`config.mk`:
```
export PLATFORM = asap7
export DESIGN_NAME = seg7_scan
export DESIGN_NICKNAME = d
export VERILOG_FILES = /design/src/rtl/seg7_pkg.sv /design/src/rtl/seg7_slot_timer.sv /design/src/rtl/seg7_scan.sv
export SDC_FILE = /design/constraint.sdc
export NUM_CORES = 1
export LEC_CHECK = 0
export ABC_CLOCK_PERIOD_IN_PS = 274
export BUFFER_PORTS_ARGS = -buffer_cell BUFx4_ASAP7_75t_R
export CAP_MARGIN = 25
export CORE_UTILIZATION = 39
export CORNER = BC
export CTS_CLUSTER_SIZE = 16
export DETAILED_ROUTE_END_ITERATION = 7
export SETUP_SLACK_MARGIN = 5.0
export SLEW_MARGIN = 5
export SYNTH_ARGS = -nofsm -noshare
export SYNTH_HDL_FRONTEND = slang
export SYNTH_SLANG_ARGS = --single-unit
```
`constraint.sdc`:
```
# times in ps, capacitances in fF
create_clock -name clk -period 274 [get_ports clk]
set_input_delay 27.4 -clock clk [delete_from_list [all_inputs] [get_ports clk]]
set_output_delay 27.4 -clock clk [all_outputs]
set_load 5 [all_outputs]
```
`src/rtl/seg7_pkg.sv`:
```
// Shared constants for the 7-segment scan controller: default slot timing,
// per-slot state encoding and the width of one hex digit field.
package seg7_pkg;

    localparam int DW       = 4;      // bits per displayed digit (one hex nibble)
    localparam int DIV_DEF  = 27000;  // cycles per digit slot, 1 ms at 27 MHz
    localparam int DEAD_DEF = 270;    // blank cycles at the start of each slot

    // Per-slot state: dark dead-time first, then the digit is lit
    localparam logic [0:0] ST_BLANK = 1'b0;
    localparam logic [0:0] ST_SHOW  = 1'b1;

endpackage

```
`src/rtl/seg7_slot_timer.sv`:
```
// Slot timer for the scan controller. Owns the in-slot counter and the digit
// index, and exposes both the current and next-cycle show/idx so the parent
// can register its digit enables without a decode glitch.
// DEAD must be at least 1 (reset state is BLANK) and DIV at least DEAD+2.
module seg7_slot_timer
    import seg7_pkg::*;
#(
    parameter int DIGITS = 4,
    parameter int DIV    = DIV_DEF,
    parameter int DEAD   = DEAD_DEF,
    parameter int IW     = (DIGITS > 1) ? $clog2(DIGITS) : 1
) (
    input  logic          clk,
    input  logic          rst,
    output logic          show,
    output logic [IW-1:0] idx,
    output logic          boundary,
    output logic          show_nxt,
    output logic [IW-1:0] idx_nxt
);

    localparam int CW = $clog2(DIV);
    localparam logic [CW-1:0] CNT_LAST = CW'(DIV - 1);
    localparam logic [CW-1:0] CNT_DEAD = CW'(DEAD);
    localparam logic [IW-1:0] IDX_LAST = IW'(DIGITS - 1);

    logic [CW-1:0] cnt, cnt_nxt;
    logic [0:0]    st, st_nxt;
    logic          last;

    // Next-state for counter, digit index and BLANK/SHOW state
    always_comb begin
        last     = (cnt == CNT_LAST);
        boundary = last && (idx == IDX_LAST);
        cnt_nxt  = last ? '0 : cnt + 1'b1;
        idx_nxt  = idx;
        if (last) idx_nxt = (idx == IDX_LAST) ? '0 : idx + 1'b1;
        st_nxt   = (cnt_nxt >= CNT_DEAD) ? ST_SHOW : ST_BLANK;
        show_nxt = (st_nxt == ST_SHOW);
    end

    assign show = (st == ST_SHOW);

    // Slot registers; state is held alongside cnt so show never decodes live
    always_ff @(posedge clk or posedge rst) begin
        if (rst) begin
            cnt <= '0;
            idx <= '0;
            st  <= ST_BLANK;
        end else begin
            cnt <= cnt_nxt;
            idx <= idx_nxt;
            st  <= st_nxt;
        end
    end

endmodule

```
`src/rtl/seg7_scan.sv`:
```
// Time-multiplexed scan controller for a common-cathode multi-digit 7-segment
// display. Drives the shared hex decoder nibble, one-hot digit enables and the
// decimal point, with a blank dead-time at the start of every digit slot.
// New values are taken over valid/ready into a pending buffer and swapped in
// only at a frame boundary so a frame never mixes old and new digits.
// Optional feature: define SEG7_SCAN_LZB_EN for leading-zero blanking.
module seg7_scan
    import seg7_pkg::*;
#(
    parameter int DIGITS = 4,
    parameter int DIV    = DIV_DEF,
    parameter int DEAD   = DEAD_DEF
) (
    input  logic                 clk,
    input  logic                 rst,
    input  logic                 wr_valid,
    output logic                 wr_ready,
    input  logic [DW*DIGITS-1:0] wr_data,
    input  logic [DIGITS-1:0]    wr_dp,
    output logic [DW-1:0]        nib,
    output logic                 dp,
    output logic [DIGITS-1:0]    dig_en,
    output logic                 frame_start
);

    localparam int IW = (DIGITS > 1) ? $clog2(DIGITS) : 1;

    logic [DIGITS-1:0][DW-1:0] act, pend, act_nxt;
    logic [DIGITS-1:0]         act_dp, pend_dp, act_dp_nxt;
    logic                      pf, accept, commit;
    logic                      show, show_nxt, boundary;
    logic [IW-1:0]             idx, idx_nxt;
    logic [DIGITS-1:0]         vis, sel_nxt, en_nxt;

    seg7_slot_timer #(
        .DIGITS (DIGITS),
        .DIV    (DIV),
        .DEAD   (DEAD),
        .IW     (IW)
    ) u_timer (
        .clk      (clk),
        .rst      (rst),
        .show     (show),
        .idx      (idx),
        .boundary (boundary),
        .show_nxt (show_nxt),
        .idx_nxt  (idx_nxt)
    );

    assign wr_ready   = ~pf;
    assign accept     = wr_valid & ~pf;
    // A write landing on the boundary edge sees pf=0 here, so it waits a frame
    assign commit     = boundary & pf;
    assign act_nxt    = commit ? pend    : act;
    assign act_dp_nxt = commit ? pend_dp : act_dp;

    // Nibble and dp follow the current slot; only the enables need to be clean
    assign nib = act[idx];
    assign dp  = show & act_dp[idx];

`ifdef SEG7_SCAN_LZB_EN
    // Show a digit if any digit at or above it is nonzero, it has a dp, or it is digit 0
    always_comb begin
        logic keep;
        keep = 1'b0;
        vis  = '0;
        for (int i = DIGITS - 1; i >= 0; i--) begin
            keep   = keep | (|act_nxt[i]);
            vis[i] = keep | act_dp_nxt[i] | (i == 0);
        end
    end
`else
    assign vis = '1;
`endif

    // Enables for the coming cycle, built from next-state so they can be registered
    always_comb begin
        sel_nxt          = '0;
        sel_nxt[idx_nxt] = 1'b1;
        en_nxt           = show_nxt ? (sel_nxt & vis) : '0;
    end

    // Display buffers, handshake flag and registered enables / frame pulse
    always_ff @(posedge clk or posedge rst) begin
        if (rst) begin
            act         <= '0;
            act_dp      <= '0;
            pend        <= '0;
            pend_dp     <= '0;
            pf          <= 1'b0;
            dig_en      <= '0;
            frame_start <= 1'b0;
        end else begin
            act    <= act_nxt;
            act_dp <= act_dp_nxt;
            if (accept) begin
                pend    <= wr_data;
                pend_dp <= wr_dp;
            end
            pf          <= accept | (pf & ~commit);
            dig_en      <= en_nxt;
            frame_start <= boundary;
        end
    end

endmodule

```
Word-level counts from Yosys, hierarchy flattened

Cells that the tools add are included.

Bits in registers: 64
Input port bits: 23
Output and inout port bits: 11
Word-level logic and storage cells: 44

$add $sub $neg: 2
Magnitude comparators: 4
Equality and inequality tests: 2
Mux-type cells: 11
Bitwise logic cells: 7
Reductions and logical operators: 2

Operators with widths:

| cell                                                       | count |
|---|---|
| adder 15 x 1 -> 15 bit, second input constant              | 1 |
| == test 15 bit, second input constant                      | 1 |
| >= comparator 15 x 9 -> 1 bit, second input constant       | 1 |
| 2-to-1 mux 15 bit                                          | 1 |
| binary-select mux 4 bit (select 2 bit)                     | 1 |
| 2-to-1 mux 4 bit                                           | 2 |
| less-than comparator 2 x 3 -> 1 bit, second input constant | 2 |
| bitwise AND 1 bit                                          | 4 |
| 2-to-1 mux 2 bit                                           | 2 |
| 2-to-1 mux 1 bit                                           | 3 |
| adder 2 x 1 -> 2 bit, second input constant                | 1 |
| binary-select mux 1 bit (select 2 bit)                     | 1 |
| demux 1 bit (select 2 bit)                                 | 1 |
| == test 2 bit, second input constant                       | 1 |
| >= comparator 2 x 1 -> 1 bit, second input constant        | 1 |
| logical AND 1 bit                                          | 2 |
| NOT 1 bit                                                  | 2 |
| bitwise OR 1 bit                                           | 1 |

Longest topological paths before layout

Gate-level depths: netlist of the first run.

Word-level depth: 8
Mapped depth: 8
Depth with buffers taken out: 6

Modules after synthesis

Synthesis of the first run repeated with hierarchy kept, for this count alone.

Cell total of the unflattened synthesis: 277
Area total of the unflattened synthesis: 44.250 um^2

Modules (own cells, without submodules):

| module          | instances | cells each | area an instance (um^2) | sequential area each (um^2) |
|---|---|---|---|---|
| seg7_scan       | 1         | 191        | 30.341                  | 17.438 |
| seg7_slot_timer | 1         | 86         | 13.909                  | 6.823 |

Worst setup path after synthesis of the first run

Ideal clock, no wire load.

Kind: register -> register
Start point: register u_timer.cnt[0]
End point: register dig_en[0]
Setup time: 5.9 ps
Arrival: 254.4 ps
Data required time: 268.1 ps
Path slack: 13.7 ps
Cell stages (with the launch flop): 9
Path buffers: 2
Period minus slack after synthesis: 260.3 ps
Cells stage by stage: DFFASRHQNx1 > OR4x1 > BUFx6f > OR4x1 > OR3x1 > OA211x2 > OR5x1 > BUFx6f > OA211x2

Elaborated cells on any way between the ends: 12
Those cells by class: 1 x add/sub; 3 x order compare; 1 x eq/ne; 6 x mux; 1 x reduce/logical

RTL lines:

| element                                                         | RTL line                                     | source |
|---|---|---|
| start, declared                                                 | seg7_slot_timer.sv:27                        | `logic [CW-1:0] cnt, cnt_nxt;` |
| start signal, assigned                                          | seg7_slot_timer.sv:51                        | `cnt <= cnt_nxt;` |
| adder 15 x 1 -> 15 bit / == test 15 bit (equally long branches) | seg7_slot_timer.sv:35, seg7_slot_timer.sv:33 |  |
| 2-to-1 mux 15 bit *                                             | seg7_slot_timer.sv:35                        | `cnt_nxt = last ? '0 : cnt + 1'b1;` |
| >= comparator 15 x 9 -> 1 bit *                                 | seg7_slot_timer.sv:38                        | `st_nxt = (cnt_nxt >= CNT_DEAD) ? ST_SHOW : ST_BLANK;` |
| 2-to-1 mux 1 bit *                                              | seg7_slot_timer.sv:38                        |  |
| named net show_nxt                                              | seg7_scan.sv:31                              | `logic show, show_nxt, boundary;` |
| 2-to-1 mux 4 bit *                                              | seg7_scan.sv:80                              | `en_nxt = show_nxt ? (sel_nxt & vis) : '0;` |
| named net en_nxt[0]                                             | seg7_scan.sv:33                              | `logic [DIGITS-1:0] vis, sel_nxt, en_nxt;` |
| end signal, assigned                                            | seg7_scan.sv:101                             | `dig_en <= en_nxt;` |
| end, declared                                                   | seg7_scan.sv:22                              | `output logic [DIGITS-1:0] dig_en,` |

The timed path passes the listed nets; every way through them passes the cells marked *.
A chain may end at the register's enable or synchronous reset.

Final worst setup path of the first run

Start point: register u_timer.cnt[5]
End point: register act_dp[3]

Cells in the longest elaborated chain, start to end: 3

RTL lines:

| element              | RTL line              | source |
|---|---|---|
| == test 15 bit       | seg7_slot_timer.sv:33 | `last = (cnt == CNT_LAST);` |
| logical AND 1 bit    | seg7_slot_timer.sv:34 | `boundary = last && (idx == IDX_LAST);` |
| bitwise AND 1 bit    | seg7_scan.sv:53       | `assign commit = boundary & pf;` |
| end signal, assigned | seg7_scan.sv:95       | `act_dp <= act_dp_nxt;` |
| end, declared        | seg7_scan.sv:29       | `logic [DIGITS-1:0] act_dp, pend_dp, act_dp_nxt;` |

Every way passes these cells.

==> run metrics, run 1 <==
Worst Tran Pin Value 210 ps; largest area contributor in the netlist DFFASRHQNx1; Worst Clk Skew 2.48 ps; fin nets approximately 440; DP Area between 50 and 60 um^2; Hold Fails Final Rpt 0; setup bufs post-CTS 0; area of the die 162 um^2; Via Count ~2,900; DR top layer M5; CP Max Fanout 21; kind of critical path reg2reg; Clock Sink Count 64; asr flop ratio synth between 90% and 100%; final WL 726 um; root buf cell BUFx4; CP arrival 291 ps; DR vias/cell roughly 5.8; Sum Neg Setup Slack 0 ps; PortBufs 33; CP Launch Type flop; TritonCTS clock tree built; Tightest Hold Check Type in2reg; clk buf depth 2; Starting Density 40.0%; Antenna diodes 0; Multi-input gate area 17.9 um^2; pwr dens 11,400 nW/um^2; R2R cell count 7; M3 wire len 350 um; Max Fclk around 3800 MHz; M2 wire length around 300 um; GRT Total Usage 5.93%; Reg area 24.3 um^2; layout cell share with drive strength beyond 1 38.1%; outcome finished, final reports clean; Area contributors post-synth DFFASRHQNx1 (54%), NAND2x1 (6.2%), OA21x2 (5.9%); M4 Routed Length approximately 45 um; #FFs+latches synth 64; first-pass GRT wire length 1260 um; max cap viols 0; total of fill cells in the finished design 599; mapped cell area 45.1 um^2; CP endpoint kind flop; Clk pin slew, worst setup/hold paths 16 ps; core area 113 um^2; Pre-antenna DRT Iters 3; vias in the first global route roughly 2,800; Mean Syn Cell Area 0.156 um^2; max_slew headroom 34.4%; Final ANT Viol Nets 0; Slew Viols, Final 0; total grt overflow 0; Final Core Density 50.7%; Worst VDD drop between 2 and 3 mV; Post-synth top flop DFFASRHQNx1; hold_buf cts 20; I/O pin cnt 34; Synth Instances about 290; die width 12.7 um; DIE HEIGHT between 10 and 15 um; Clock Latency Late Sink 45 ps; WP data required 305 ps; post-synthesis sequential area ratio a little over half; Synth top area share between 50 and 60%; worst hold stages 3; final period utilization 95.2%; DR iter-0 viols 68; most frequent cells in the layout DFFASRHQNx1 (64), TIEHIx1 (64), BUFx4 (42); Min Clock Period, post-route 261 ps; Layout area overhead 26.6%; Tot Pwr 0.650 mW; Static Leakage 29.8 nW; RePlAce Congestion around 0.51; row cnt 39; routed len/inst 1.46 um; Final Cell Area around 57 um^2; Ys Warns 1; H-Tree Depth 3; Post-DP HPWL 506 um; largest net degree at the start of global routing 65; total CTS buffers 9; final setup vio count 0; worst reg-to-reg setup slack 13 ps; Remaining DRCs 0; post-CTS sizing 0; synth unique cells 30; RSZ-0062 raised after global routing no
flip-flops by register name, summed over array words and instances (netlist names):
name          count
frame_start       1
act              16
pf                1
u_timer.idx       2
u_timer.cnt      15
dig_en            4
u_timer.show      1
act_dp            4
pend_dp           4
pend             16
stage by stage:
stage          worst slack (ps)  hold slack, ps  instances
5_1_grt                    5.89            8.37        498
6_report                   13.3            11.1        498
2_1_floorplan              13.7            31.8        352
4_1_cts                    15.2           0.612        497
3_3_place_gp               19.8            40.3        461
3_5_place_dp               16.5            40.3        461
cell type report:
class	count	share of cell area, %
tie cells	64	4.91
clock buffers	16	3.88
inverters	30	2.33
flip-flops and latches	64	42.5
repair buffers	70	11.0
multi-input cells	176	31.3
well taps	78	3.99
synth_stat cells (3+ instances only):
library cell  count
OA21x2           26
AND3x1            8
AO21x1           10
BUFx6f            3
OA211x2          10
INVx1            30
XNOR2x2           4
NOR2x1            8
OR3x1             6
DFFASRHQNx1      64
BUFx2            13
AOI21x1          20
OR4x1             8
AND2x2           24
NOR3x1            3
NAND2x1          32
power breakdown:
group          total, mW  switching, mW  internal [mW]
Sequential         0.264         0.0127          0.251
Combinational     0.0586         0.0257         0.0329
Clock              0.328          0.123          0.205
Total              0.650          0.161          0.489
cell families after synthesis:
kind of cell	synth area share [%]
AO/OA/AOI/OAI	17.0
buffers and inverters	6.38
flip-flops	53.9
AND/OR/NAND/NOR	20.5
XOR/XNOR	2.14
other	0.0971
path summary, 6_finish.rpt:
check                          startpoint   endpoint
max reg2reg                u_timer.cnt[5]  act_dp[3]
min                           wr_data[13]   pend[13]
min reg2reg                      pend[12]    act[12]
max in group asynchronous             rst    pend[1]
max                        u_timer.cnt[5]  act_dp[3]
min in group asynchronous             rst   pend[15]
worst max-delay path, cell delays in order (launching register included):
cell and delay [ps]:
DFFASRHQNx1 60, OR3x2 37, OR4x1 40, BUFx3 22
OR4x1 27, BUFx3 25, AND2x2 22, AOI21x1 9
routing by layer:
metal  track usage, %  vias to the layer above
M1                  -                     1141
M2               13.6                     1587
M3               11.1                      111
M4               1.99                       26
M5               2.73                        0
M6                  0                        0
M7                  0                        -
No activity file was read; power rests on OpenSTA's default activity.
==> run 2: changes to the inputs <==
--- a/config.mk
+++ b/config.mk
@@ -8,6 +8,7 @@
 export ABC_CLOCK_PERIOD_IN_PS = 274
 export BUFFER_PORTS_ARGS = -buffer_cell BUFx4_ASAP7_75t_R
 export CAP_MARGIN = 25
+export CORE_ASPECT_RATIO = 0.75
 export CORE_UTILIZATION = 39
 export CORNER = BC
 export CTS_CLUSTER_SIZE = 16
==> run 2 against run 1 <==
  * Count of clock-buffer cells in the layout down 3
  * Worst setup slack worse by 3.0 ps
  * Design area down 1.7%
  * Highest routed layer unchanged
  * Total power down 11%
  * Die area up 0.28%
  * Critical path depth down 1
  * Combinational power up 2%
  * Maximum frequency down 1.1%
  * Critical path type unchanged
  * Sequential cell count unchanged
  * First-iteration DRC count down 44%
  * Core utilization down 1.3 points
==> run metrics, run 2 (synthesized netlist as in run 1, its figures left out) <==
kind of critical path reg2reg (unchanged); worst reg-to-reg setup slack 10 ps (was 13 ps); Antenna diodes 0 (unchanged); GRT Total Usage 6.01% (was 5.93%); Tightest Hold Check Type in2async (was in2reg); Largest stage delay, worst path 52 ps (was 60 ps); Hold Fails Final Rpt 0 (unchanged); Remaining DRCs 0 (unchanged); Sum Neg Setup Slack 0 ps (unchanged); M3 wire len 343 um (was 350 um); Multi-input gate area 17.9 um^2 (unchanged); Final ANT Viol Nets 0 (unchanged); vias in the first global route 2,749 (was 2,806); CP Launch Type flop (unchanged); H-Tree Depth 3 (unchanged); PortBufs 33 (unchanged); pwr dens 10,300 nW/um^2 (was 11,400 nW/um^2); routed len/inst 1.53 um (was 1.46 um); Pre-antenna DRT Iters 3 (unchanged); Clock Latency Late Sink 45 ps (about the same); pre-CTS setup slack 13.4 ps (was 16.5 ps); post-route setup slack 10.3 ps (was 13.3 ps); M4 Routed Length 51 um (was 45 um); Max Fclk 3790 MHz (was 3840 MHz); WP depth 6 (was 7); Via Count 2,882 (was 2,865); WP data required 315 ps (was 305 ps); setup bufs post-CTS 0 (unchanged); DR vias/cell 5.94 (was 5.75); max cap viols 0 (unchanged); R2R cell count 6 (was 7); final setup vio count 0 (unchanged); DR iter-0 viols 38 (was 68); M2 wire length 321 um (was 304 um); Worst Tran Pin Value 99.3 ps (was 210 ps); largest net degree at the start of global routing 49 (was 65); Worst VDD drop 2.37 mV (was 2.86 mV); Worst Clk Skew 2.76 ps (was 2.48 ps); root buf cell BUFx4 (unchanged); fin cells 485 (was 498); Clock Sink Count 64 (unchanged); CP arrival 305 ps (was 291 ps); Tot Pwr 0.577 mW (was 0.650 mW); fin nets 436 (was 438); layout cell share with drive strength beyond 1 37.6% (was 38.1%); crit path max-delay cell type OR4x1 (was DFFASRHQNx1); final WL 741 um (was 726 um); CP Max Fanout 10 (was 21); I/O pin cnt 34 (unchanged); outcome finished, final reports clean (unchanged); core area 114 um^2 (was 113 um^2); final period utilization 96.3% (was 95.2%); DIE HEIGHT 11.3 um (was 12.7 um); Post-DP HPWL 527 um (was 506 um); max_slew headroom 69.0% (was 34.4%); Static Leakage 28.9 nW (was 29.8 nW); crit-path leading delay family simple AND/OR/NAND/NOR gates (unchanged); Min Clock Period, post-route 264 ps (was 261 ps); RSZ-0062 raised after global routing no (unchanged); CP endpoint kind flop (unchanged); RePlAce Congestion 0.539 (was 0.509); first-pass GRT wire length 1260 um (about the same); Starting Density 39.7% (was 40.0%); total of fill cells in the finished design 596 (was 599); Clk pin slew, worst setup/hold paths 15 ps (was 16 ps); total grt overflow 0 (unchanged); total CTS buffers 9 (unchanged); die width 14.4 um (was 12.7 um); TritonCTS clock tree built (unchanged); largest registers act: 16 flops, pend: 16 flops, u_timer.cnt: 15 flops (unchanged); Hold WS 7.38 ps (was 11.1 ps); crit path buf inv count 0 (was 2); DR top layer M5 (unchanged); row cnt 34 (was 39); area of the die 163 um^2 (was 162 um^2); ordered list of cells on the worst path OR4x1, OR4x1, OR3x1, OA211x2, OR5x1, OA211x2 (was OR3x2, OR4x1, BUFx3, OR4x1, BUFx3, AND2x2, AOI21x1); Reg area 24.3 um^2 (unchanged); most frequent cells in the layout DFFASRHQNx1 (64), TIEHIx1 (64), BUFx4 (42) (unchanged); Slew Viols, Final 0 (unchanged); DP Cell Count 448 (was 461); Layout area overhead 24.5% (was 26.6%); clk buf depth 2 (unchanged)
-- run 2: cell count changes in the layout (fill, tap and decap cells not counted), sizes merged --
cell,delta
INV,+2
BUF,-5
-- run 2: per-stage QoR --
step / cell area [um^2] / util (%)
6_report: 56.1 / 49.4
5_1_grt: 56.1 / 49.4
4_1_cts: 56.0 / 49.4
3_5_place_dp: 52.9 / 46.6
3_3_place_gp: 52.9 / 46.6
2_1_floorplan: 47.8 / -
-- run 2: what timing repair did --
action                     in CTS  in global routing
hold endpoints to repair       36                  1
hold buffers                   21                  1
setup endpoints to repair       0                  0
resized for setup               0                  0
-- run 2: cell type report --
cell class / count / share of cell area (%)
clock buffers: 13 / 2.62
clock inverters: 2 / 0.286
inverters: 30 / 2.36
multi-input cells: 176 / 31.9
flip-flops and latches: 64 / 43.2
well taps: 68 / 3.53
tie cells: 64 / 4.99
repair buffers: 68 / 11.1
-- run 2: final timing paths --
check | from | to
min | rst | pend[7]
max reg2reg | u_timer.cnt[3] | dig_en[0]
min in group clk | wr_data[14] | pend[14]
max | u_timer.cnt[3] | dig_en[0]
min reg2reg | pend[4] | act[4]
max in group asynchronous | rst | u_timer.cnt[14]
-- run 2: per-layer routing --
metal | vias up | track usage [%]
M7 | - | 0
M6 | 0 | 0
M2 | 1611 | 13.8
M5 | 0 | 2.05
M3 | 114 | 11.3
M4 | 21 | 2.53
M1 | 1136 | -
-- run 2: power by group --
part | internal [mW] | switching, mW | leakage, nW
registers | 0.251 | 0.0130 | 7.00
logic | 0.0338 | 0.0262 | 20.6
clock network | 0.132 | 0.121 | 1.27
-- run 2: worst min-delay path, stage by stage --
cell   delay (ps)
BUFx2          10
BUFx4          17
INVx2          21
==> run 3: changes to the inputs <==
--- a/config.mk
+++ b/config.mk
@@ -9,6 +9,7 @@
 export BUFFER_PORTS_ARGS = -buffer_cell BUFx4_ASAP7_75t_R
 export CAP_MARGIN = 25
 export CORE_ASPECT_RATIO = 0.75
+export CORE_MARGIN = 2.5
 export CORE_UTILIZATION = 39
 export CORNER = BC
 export CTS_CLUSTER_SIZE = 16
==> run 3 against run 2 <==
  * Total power up 7.6%
  * Via count up 2.2%
  * Maximum frequency up 1.8%
  * Register-to-register slack better by 5 ps
  * Highest routed layer unchanged
==> run metrics, run 3 (synthesized netlist as in run 1, its figures left out) <==
outcome finished, final reports clean (unchanged); total of fill cells in the finished design 570 (was 596); CP Launch Type flop (unchanged); Clock Latency Late Sink 46 ps (was 45 ps); max cap viols 0 (unchanged); Worst VDD drop 3.56 mV (was 2.37 mV); Worst Clk Skew 2.63 ps (was 2.76 ps); P_int 0.459 mW (was 0.417 mW); crit path buf inv count 0 (unchanged); Sum Neg Setup Slack 0 ps (unchanged); core area 110 um^2 (was 114 um^2); first-pass GRT wire length 1360 um (was 1260 um); Tot Pwr 0.621 mW (was 0.577 mW); PortBufs 33 (unchanged); most frequent cells in the layout DFFASRHQNx1 (64), TIEHIx1 (64), BUFx4 (42) (unchanged); Reg area 24.3 um^2 (unchanged); Antenna diodes 0 (unchanged); Multi-input gate area 17.9 um^2 (about the same); CP endpoint kind flop (unchanged); total grt overflow 0 (unchanged); DR iter-0 viols 60 (was 38); Largest stage delay, worst path 48 ps (was 52 ps); Clk pin slew, worst setup/hold paths 15 ps (about the same); R2R cell count 6 (unchanged); Clock Sink Count 64 (unchanged); Final Cell Area 56.5 um^2 (was 56.1 um^2); Final ANT Viol Nets 0 (unchanged); Via Count 2,944 (was 2,882); Remaining DRCs 0 (unchanged); Post-DP HPWL 587 um (was 527 um); CP Max Fanout 10 (unchanged); CP most frequent cell OA211x2; Hold Fails Final Rpt 0 (unchanged); DR vias/cell 6.07 (was 5.94); layout cell share with drive strength beyond 1 38.2% (was 37.6%); Static Leakage 29.5 nW (was 28.9 nW); max_slew headroom 68.2% (was 69.0%); die width 17.4 um (was 14.4 um); Psw 0.162 mW (was 0.160 mW); final setup vio count 0 (unchanged); DP Cell Count 449 (was 448); vias in the first global route 2,730 (was 2,749); pre-CTS setup slack 12.2 ps (was 13.4 ps); M4 Routed Length 75 um (was 51 um); crit-path leading delay family simple AND/OR/NAND/NOR gates (unchanged); fin cells 485 (unchanged); DP Area 53.0 um^2 (was 52.9 um^2); row cnt 33 (was 34); Layout area overhead 25.4% (was 24.5%); GRT Total Usage 4.19% (was 6.01%); clk buf depth 2 (unchanged); Min Clock Period, post-route 259 ps (was 264 ps); DIE HEIGHT 14.3 um (was 11.3 um); fin nets 438 (was 436); crit path max-delay cell type OR4x2 (was OR4x1); Starting Density 40.9% (was 39.7%); Hold WS 3.57 ps (was 7.38 ps); kind of critical path reg2reg (unchanged); ordered list of cells on the worst path OR4x2, OR4x1, OR3x1, OA211x2, OR5x1, OA211x2 (was OR4x1, OR4x1, OR3x1, OA211x2, OR5x1, OA211x2); area of the die 249 um^2 (was 163 um^2); combinational power share 9.6% (was 10.4%); I/O pin cnt 34 (unchanged); RePlAce Congestion 0.531 (was 0.539); largest registers act: 16 flops, pend: 16 flops, u_timer.cnt: 15 flops (unchanged); TritonCTS clock tree built (unchanged); Final Core Density 51.3% (was 49.4%); Tightest Hold Check Type in2async (unchanged); post-route setup slack 14.9 ps (was 10.3 ps); final WL 819 um (was 741 um); DR top layer M5 (unchanged); final period utilization 94.6% (was 96.3%); WP data required 315 ps (about the same); total CTS buffers 9 (unchanged); WP depth 6 (unchanged); H-Tree Depth 3 (unchanged); Reg power frac 42.5% (was 45.7%); M2 wire length 346 um (was 321 um); Clock Power Share 47.9% (was 43.9%); routed len/inst 1.69 um (was 1.53 um); M3 wire len 372 um (was 343 um); pwr dens 11,000 nW/um^2 (was 10,300 nW/um^2); CP arrival 300 ps (was 305 ps); root buf cell BUFx4 (unchanged); sw frac 26.1% (was 27.7%); Slew Viols, Final 0 (unchanged); largest net degree at the start of global routing 41 (was 49); Worst Tran Pin Value 102 ps (was 99.3 ps); Pre-antenna DRT Iters 2 (was 3); Max Fclk 3860 MHz (was 3790 MHz); RSZ-0062 raised after global routing no (unchanged)
-- run 3: area by class of cell --
type	instances	area share, %
sequential	64	42.9
timing repair buffer	70	11.3
clock inverter	1	0.129
tap	66	3.41
clock buffer	14	3.30
tie	64	4.95
multi-input combinational	176	31.7
inverter	30	2.35
-- run 3: path summary, 6_finish.rpt --
path	from	end	slack [ps]
worst max-delay path	u_timer.cnt[3]	dig_en[0]	15
worst min-delay path	rst	pend[3]	4
worst max register to register	u_timer.cnt[3]	dig_en[0]	15
worst min register to register	pend[8]	act[8]	39
max in group asynchronous	rst	pend[14]	208
min in group clk	wr_data[5]	pend[5]	12
-- run 3: power by group through the flow --
stage / clock, mW / combinational [mW] / sequential [mW]
5_1_grt: 0.311 / 0.0632 / 0.265
2_1_floorplan: 0 / 0.0382 / 0.269
6_report: 0.297 / 0.0598 / 0.264
4_1_cts: 0.302 / 0.0594 / 0.264
3_5_place_dp: 0 / 0.0532 / 0.270
3_3_place_gp: 0 / 0.0526 / 0.270
-- run 3: routing by layer --
layer	vias to the layer above	track usage [%]
M7	-	0
M6	0	0
M2	1645	10.0
M1	1140	-
M4	30	2.09
M3	129	7.22
M5	0	1.29
-- run 3: worst register-to-register path, stage delays in order (launching register included) --
cell and delay, ps:
DFFASRHQNx1 44, OR4x2 48, OR4x1 38, OR3x1 24, OA211x2 26, OR5x1 42
OA211x2 32
-- run 3: timing repair --
action,4_1_cts,5_1_grt
setup endpoints to repair,0,1
setup buffers,0,0
resized for setup,0,1
endpoints found under the hold margin,20,1
hold buffers,20,1
